--- config.mk ---
export PLATFORM = asap7
export DESIGN_NAME = pwm_breath_decoder
export DESIGN_NICKNAME = d
export VERILOG_FILES = /design/src/rtl/pwm_breath_decoder.sv
export SDC_FILE = /design/constraint.sdc
export NUM_CORES = 1
export LEC_CHECK = 0
export ABC_AREA = 1
export BUFFER_PORTS_ARGS = -buffer_cell BUFx2_ASAP7_75t_R
export CAP_MARGIN = 20
export CORE_ASPECT_RATIO = 0.9
export CORE_MARGIN = 2
export CORE_UTILIZATION = 50
export CORNER = WC
export CTS_CLUSTER_DIAMETER = 40
export DETAILED_ROUTE_END_ITERATION = 8
export GPL_ROUTABILITY_DRIVEN = 0
export GPL_TIMING_DRIVEN = 0
export HOLD_SLACK_MARGIN = 6.0
export PLACE_DENSITY = 0.71
export SLEW_MARGIN = 20
export SYNTH_ARGS = -nofsm -noshare
export SYNTH_HDL_FRONTEND = slang
export SYNTH_SLANG_ARGS = --single-unit
--- constraint.sdc ---
# times in ps, capacitances in fF
create_clock -name clk_div_i -period 1450 [get_ports clk_div_i]
set_input_delay 290 -clock clk_div_i [delete_from_list [all_inputs] [get_ports clk_div_i]]
set_output_delay 290 -clock clk_div_i [all_outputs]
set_load 2 [all_outputs]
--- src/rtl/pwm_breath_decoder.sv ---
// Recovers per-frame duty level, colour set and breathing direction from a PWM-masked RGB line.
// Frame results appear two edges after the last sample of a frame is presented on rgb4_i.
module pwm_breath_decoder #(
  parameter int FRAME_LEN = 16,
  parameter int LVL_W     = $clog2(FRAME_LEN) + 1
) (
  input  logic             clk_div_i,
  input  logic             rst_i,
  input  logic [2:0]       rgb4_i,
  output logic [LVL_W-1:0] level_o,
  output logic [2:0]       color_o,
  output logic             valid_o,
  output logic             dir_o,
  output logic             dir_change_o,
  output logic             locked_o,
  output logic             sync_err_o
);

  typedef enum logic {UNLOCKED, LOCKED} state_t;

  localparam logic [LVL_W-1:0] LAST_IDX = LVL_W'(FRAME_LEN - 1);
  localparam logic [LVL_W-1:0] ONE      = LVL_W'(1);

  state_t           state, state_nxt;
  logic [2:0]       r_in;
  logic             line, line_d, rise;
  logic [LVL_W-1:0] idx, hi_cnt, cnt_sum;
  logic [2:0]       col_acc, col_sum;
  logic             prev_vld;
  logic             restart, accum, frame_end, err;

  assign line    = |r_in;
  assign rise    = line & ~line_d;
  assign cnt_sum = hi_cnt + LVL_W'(line);
  assign col_sum = col_acc | r_in;

  always_ff @(posedge clk_div_i or posedge rst_i) begin
    if (rst_i) state <= UNLOCKED;
    else       state <= state_nxt;
  end

  // restart: current sample becomes idx 0; accum: sample joins the running frame
  always_comb begin
    state_nxt = state;
    restart   = 1'b0;
    accum     = 1'b0;
    frame_end = 1'b0;
    err       = 1'b0;
    case (state)
      UNLOCKED: begin
        if (rise) begin
          restart   = 1'b1;
          state_nxt = LOCKED;
        end
      end
      LOCKED: begin
        if (rise && idx != '0) begin
          err     = 1'b1;
          restart = 1'b1;
        end else if (idx == '0) begin
          restart = 1'b1;
        end else begin
          accum     = 1'b1;
          frame_end = (idx == LAST_IDX);
        end
      end
      default: state_nxt = UNLOCKED;
    endcase
  end

  always_ff @(posedge clk_div_i or posedge rst_i) begin
    if (rst_i) begin
      r_in         <= '0;
      line_d       <= 1'b0;
      idx          <= '0;
      hi_cnt       <= '0;
      col_acc      <= '0;
      prev_vld     <= 1'b0;
      level_o      <= '0;
      color_o      <= '0;
      valid_o      <= 1'b0;
      dir_o        <= 1'b0;
      dir_change_o <= 1'b0;
      locked_o     <= 1'b0;
      sync_err_o   <= 1'b0;
    end else begin
      r_in         <= rgb4_i;
      line_d       <= line;
      valid_o      <= frame_end;
      sync_err_o   <= err;
      dir_change_o <= 1'b0;
      locked_o     <= (state_nxt == LOCKED);

      if (restart) begin
        hi_cnt  <= LVL_W'(line);
        col_acc <= r_in;
        idx     <= ONE;
      end else if (accum) begin
        hi_cnt  <= cnt_sum;
        col_acc <= col_sum;
        idx     <= frame_end ? '0 : idx + ONE;
      end

      // level_o still holds the previously reported level, so it doubles as prev
      if (frame_end) begin
        level_o  <= cnt_sum;
        color_o  <= col_sum;
        prev_vld <= 1'b1;
        if (prev_vld) begin
          if (cnt_sum > level_o && !dir_o) begin
            dir_o        <= 1'b1;
            dir_change_o <= 1'b1;
          end else if (cnt_sum < level_o && dir_o) begin
            dir_o        <= 1'b0;
            dir_change_o <= 1'b1;
          end
        end
      end
    end
  end

endmodule
==> impl_metrics.tcl, run 1 <==
set metrics [dict create \
    critical-path-top-delay-family "buffers and inverters" \
    gr-total-overflow 0 \
    cts_tree "done" \
    crit_path_start "level_o[4]" \
    timing.rr.end "dir_o" \
    cp_cell_sequence "BUFx2 > INVx2 > BUFx2" \
    fin_worst_skew_ps 6.52 \
    die_w_um 11.6 \
    worst_pin_slew_ps 114 \
    diodes 0 \
    core_sq_um 49.0 \
    synthFlopType "DFFASRHQNx1" \
    ctsHtreeMaxLevel 2 \
    dp_hpwl_um 326 \
    place_inst 287 \
    clock.fmax_ghz 1.73 \
    synth.area.top_cells "DFFASRHQNx1 (45%), NOR2x1 (7.3%), INVx1 (6.3%), OAI21x1 (6.2%), AOI21x1 (5.3%)" \
    slew_viol_final 0 \
    min_period_ps 578 \
    crit_top_cell "BUFx2" \
    power.leakage_nw 303 \
    vias_per_cell 5.65 \
    first_iter_violations 29 \
    die_h_um 10.9 \
    cts_made_buffers 5 \
    ys_async_sr_fraction_pct 100 \
    synth_cell_types 27 \
    ys_warn_count 1 \
    rsz0062_at_grt "false" \
    cts.clk_slew.worst_paths_ps 46 \
    hold_viol 0 \
    syn_inst 191 \
    start_kind "register" \
    syn_area_per_cell_sq_um 0.137 \
    hp-class "register to register" \
    reg2reg_from "r_in[2]" \
    dieArea_sq_um 126 \
    port_buffers 17 \
    crit_required_ps 1160 \
    finalCritPeriodShare_pct 39.9 \
    start_util_pct 53.5 \
    grt_pass1_wl_um 699 \
    crit_cells 3 \
    wl_um 403 \
    clk_latency_ps 74 \
    crit_type "register to output port" \
    drv_cap 0 \
    rows 24 \
    synth_top_area_share_pct 44.8 \
    slew_headroom_pct 64.3 \
    drive_gt1_share_pct 25.2 \
    grt_max_degree 17 \
    synth_area_sq_um 26.2 \
    setup_tns_ps 0 \
    avgRoutedWirePerCell_um 1.37 \
    peakVddDrop_v 0.000843 \
    yosysTopAreaCell "DFFASRHQNx1" \
    ys_ff_latch 31 \
    arrival_ps 288 \
    drt_pass1_iterations 2 \
    post_cts_resized 0 \
    cpPeakStageDelay_ps 92 \
    grt_pass1_vias 1553 \
    drtAntennaViolNets 0 \
    cts_buffer_depth 2 \
    cts_root_buf "BUFx2" \
    cellPowerDensity_nw_per_um2 3200 \
    postCtsSetupBuffers 0 \
    endpoint "level_o[4]" \
    setup_viol 0 \
    pin_count 18 \
    status "finished, final reports clean" \
    reg2regPathDepth 10 \
    post-route-drc-count 0 \
    cts.sinks 31 \
    slowest_stage "DFFASRHQNx1" \
    area_delta_synth_final_pct 18.7 \
    final-instance-count-excl-fill 294 \
    path_buf_inv 3 \
    power_mw 0.0996 \
    fin_nets 251 \
    postCtsHoldBufs 0 \
    r2r_setup_slack_ps 906 \
    cp-end-kind "output port" \
    path_max_fanout 5 \
    via_count 1661 \
    track_usage_pct 4.19 \
    ys_seq_area_share_pct 44.8 \
]
-- through the flow --
stage | hold WS (ps) | area (sq um) | setup slack [ps] | util, %
finish | 83.2 | 31.1 | 872 | 63.6
detailed placement | 84.3 | 30.4 | 910 | 62.1
global route | 88.2 | 31.1 | 855 | 63.6
floorplan | 80.5 | 27.5 | 959 | -
global placement | 84.1 | 30.2 | 911 | 61.6
CTS | 83.8 | 31.1 | 868 | 63.6
-- Yosys cell counts (4+ instances only) --
cell type,number
AO32x1,4
BUFx2,5
DFFASRHQNx1,31
INVx1,38
AND2x2,7
AO21x1,12
AND3x1,4
OA21x2,4
INVx2,5
NOR2x1,22
OAI21x1,14
NAND2x2,6
NAND2x1,6
AOI21x1,12
-- cells by family (layout without fill, tap and decap cells) --
family,after synthesis,after routing,share of synthesized area [%]
AOI/OAI and AO/OA,49,49,20.5
xor gates and xnor gates,4,4,2.50
buffers and inverters,50,75,9.45
DFF,31,31,44.8
other,1,31,0.167
and+or+nand+nor,56,56,22.6
-- layer usage --
layer,vias to the layer above,GRT usage (%),wire [um]
M1,670,-,-
M2,911,9.45,169
M3,66,7.80,185
M4,14,2.07,38
M5,0,1.14,10
M6,0,0,0
M7,-,0,0
-- flip-flops by register name, summed over array words and instances (netlist names), 3 cells and up --
name	flops
r_in	3
hi_cnt	5
level_o	5
col_acc	3
idx	5
color_o	3
-- where the power goes --
part,internal (mW),leakage [nW],switching [mW]
registers,0.0254,69.9,0.00621
logic,0.0233,221,0.0311
clock network,0.00681,12.3,0.00642
-- cell usage in the layout, fill, tap and decap left out, drive strengths merged --
| cell | netlist | routed |
|---|---|---|
| OA21 | 4 | 4 |
| OR3 | 2 | 2 |
| XOR2 | 4 | 4 |
| NAND3 | 1 | 1 |
| AND3 | 4 | 4 |
| AOI21 | 12 | 12 |
| AO32 | 4 | 4 |
| DFFASRHQN | 31 | 31 |
| AND2 | 7 | 7 |
| BUF | 6 | 31 |
| AO22 | 2 | 2 |
| NOR3 | 4 | 4 |
| NAND2 | 12 | 12 |
| OR4 | 1 | 1 |
| TIEHI | 1 | 31 |
| AO21 | 12 | 12 |
| OAI22 | 1 | 1 |
| NOR2 | 25 | 25 |
| OAI21 | 14 | 14 |
| INV | 44 | 44 |
-- layout make-up --
type | instances | area (sq um)
fill | 283 | 17.8
multi-input combinational | 109 | 12.0
sequential | 31 | 11.8
inverter | 44 | 2.04
timing repair buffer | 18 | 1.44
tap | 48 | 1.40
tie | 31 | 1.36
clock buffer | 7 | 0.744
buffer | 6 | 0.452
-- worst min-delay path by stage --
| stage | slack [ps] | depth (start not counted) | end | startpoint |
|---|---|---|---|---|
| floorplan | 81 | 1 | col_acc[2] | col_acc[2] |
| global placement | 84 | 1 | color_o[2] | color_o[2] |
| detailed placement | 84 | 1 | col_acc[2] | col_acc[2] |
| CTS | 84 | 1 | col_acc[2] | col_acc[2] |
| global route | 88 | 1 | color_o[2] | color_o[2] |
| finish | 83 | 1 | color_o[2] | color_o[2] |
(Power assumes the default switching activity.)
==> run 2: changes to the inputs <==
PLACE_DENSITY = 0.73   (was 0.71)
clock period = 525 ps   (was 1450 ps; I/O delays follow)
==> run 2 against run 1 <==
First-iteration DRC count rose by 10%; sequential share of layout area fell by 1.1 points; critical path depth rose by 8; total power rose to 2.8 times the previous value; hold slack got worse by 62 ps; die area did not move; clock skew rose by 0.44 ps; critical path type is now register to register.
==> impl_metrics.tcl, run 2 (synthesis results as in run 1) <==
set metrics [dict create \
    status "finished, final reports clean" \
    fin_nets 262 \
    peakVddDrop_v 0.00207 \
    cellPowerDensity_nw_per_um2 8770 \
    wl_m3_um 203 \
    avgRoutedWirePerCell_um 1.36 \
    arrival_ps 555 \
    finalCritPeriodShare_pct 97.3 \
    grt_pass1_wl_um 681 \
    area_delta_synth_final_pct 22.3 \
    grt_pass1_vias 1548 \
    vias_per_cell 5.57 \
    cts_buffer_depth 2 \
    via_count 1703 \
    wl_um 417 \
    dieArea_sq_um 126 \
    cp-end-kind "register" \
    wl_m2_um 163 \
    gr-total-overflow 0 \
    drive_gt1_share_pct 30.2 \
    fillers 290 \
    die_h_um 10.9 \
    die_w_um 11.6 \
    wl_m4_um 35 \
    diodes 0 \
    place_ws_ps -13.4 \
    crit_required_ps 569 \
    power.leakage_nw 321 \
    first_iter_violations 32 \
    hold_viol 0 \
    slew_headroom_pct 67.7 \
    cts.sinks 31 \
    path_max_fanout 5 \
    cts_root_buf "BUFx2" \
    drtAntennaViolNets 0 \
    holdWs_ps 21.3 \
    worst_pin_slew_ps 103 \
    fin_area_sq_um 32.1 \
    dpl_cell_area_sq_um 30.4 \
    min_period_ps 511 \
    cts_tree "done" \
    dp_hpwl_um 329 \
    hp-class "input pin to register" \
    top_regs "hi_cnt (5), idx (5), level_o (5)" \
    post-route-drc-count 0 \
    core_sq_um 49.0 \
    start_kind "register" \
    start_util_pct 53.5 \
    drt_pass1_iterations 2 \
    setup_viol 0 \
    track_usage_pct 4.11 \
    drv_cap 0 \
    clock.fmax_ghz 1.96 \
    slew_viol_final 0 \
    timing.final.ws_setup_ps 14.2 \
    crit_type "register to register" \
    power_mw 0.281 \
    ctsHtreeMaxLevel 2 \
    cts.clk_slew.worst_paths_ps 47 \
    clk_latency_ps 76 \
    most-common-layout-cells "BUFx2 (38), INVx1 (35), DFFASRHQNx1 (31), TIEHIx1 (31), NOR2x1 (20)" \
    cts_made_buffers 5 \
    pin_count 18 \
    fin_worst_skew_ps 6.96 \
    port_buffers 17 \
    grt_max_degree 18 \
    final_common_cell "BUFx2" \
    rows 24 \
]
[run 2: cell count changes in the layout (fill, tap and decap cells not counted), sizes merged]
cell  previous run  this run
INV             44        45
BUF             31        42
[run 2: worst paths after layout]
| check | start | to | slack, ps | cells past startpoint |
|---|---|---|---|---|
| setup / recovery | r_in[2] | dir_o | 14 | 11 |
| hold / removal | rgb4_i[2] | r_in[2] | 21 | 1 |
| setup reg to reg | r_in[2] | dir_o | 14 | 11 |
| hold reg to reg | color_o[2] | color_o[2] | 83 | 1 |
| max in group asynchronous | rst_i | idx[3] | 378 | 3 |
| min in group asynchronous | rst_i | col_acc[0] | 42 | 2 |
[run 2: final cells by class]
cell class / instances / area (sq um) / share of cell area (%)
well taps: 48 / 1.40 / 4.36
tie cells: 31 / 1.36 / 4.23
repair buffers: 29 / 2.26 / 7.04
clock inverters: 1 / 0.0875 / 0.273
clock buffers: 7 / 0.642 / 2.00
multi-input cells: 109 / 12.1 / 37.6
flip-flops and latches: 31 / 11.8 / 36.6
inverters: 44 / 2.07 / 6.45
plain buffers: 6 / 0.452 / 1.41
[run 2: what timing repair did]
item,in CTS,in global routing
setup buffers,1,10
setup endpoints to repair,2,2
endpoints found under the hold margin,0,0
resized for setup,1,3
hold buffers,0,0
pin swaps,0,3
[run 2: where the power goes]
part | leakage, nW | internal, mW | switching (mW)
clock network | 11.3 | 0.0160 | 0.0187
registers | 69.9 | 0.0702 | 0.0165
logic | 240 | 0.0695 | 0.0901
total | 321 | 0.156 | 0.125
[run 2: through the flow]
stage          setup TNS (ps)  std cells  utilization [%]
2_1_floorplan               0        221                -
3_3_place_gp            -13.7        286             61.6
3_5_place_dp            -16.1        287             62.1
4_1_cts                     0        296             63.7
5_1_grt                -0.160        306             65.5
6_report                    0        306             65.5
[run 2: layer usage]
metal,up-vias,track usage [%],part of all wire [%]
M1,693,-,-
M2,923,8.96,39
M3,70,7.66,49
M4,17,2.04,8.4
M5,0,1.43,3.4
M6,0,0,0
M7,-,0,0
[run 2: critical path, stage by stage, from the launching register on]
cell	delay [ps]
DFFASRHQNx1	119
NAND2x2	35
OAI21x1	40
BUFx3	41
XOR2x2	55
AND2x2	39
NOR3x1	20
NAND2x1	31
NOR2x2	32
AOI21x1	30
NAND2x2	21
OAI21x1	13
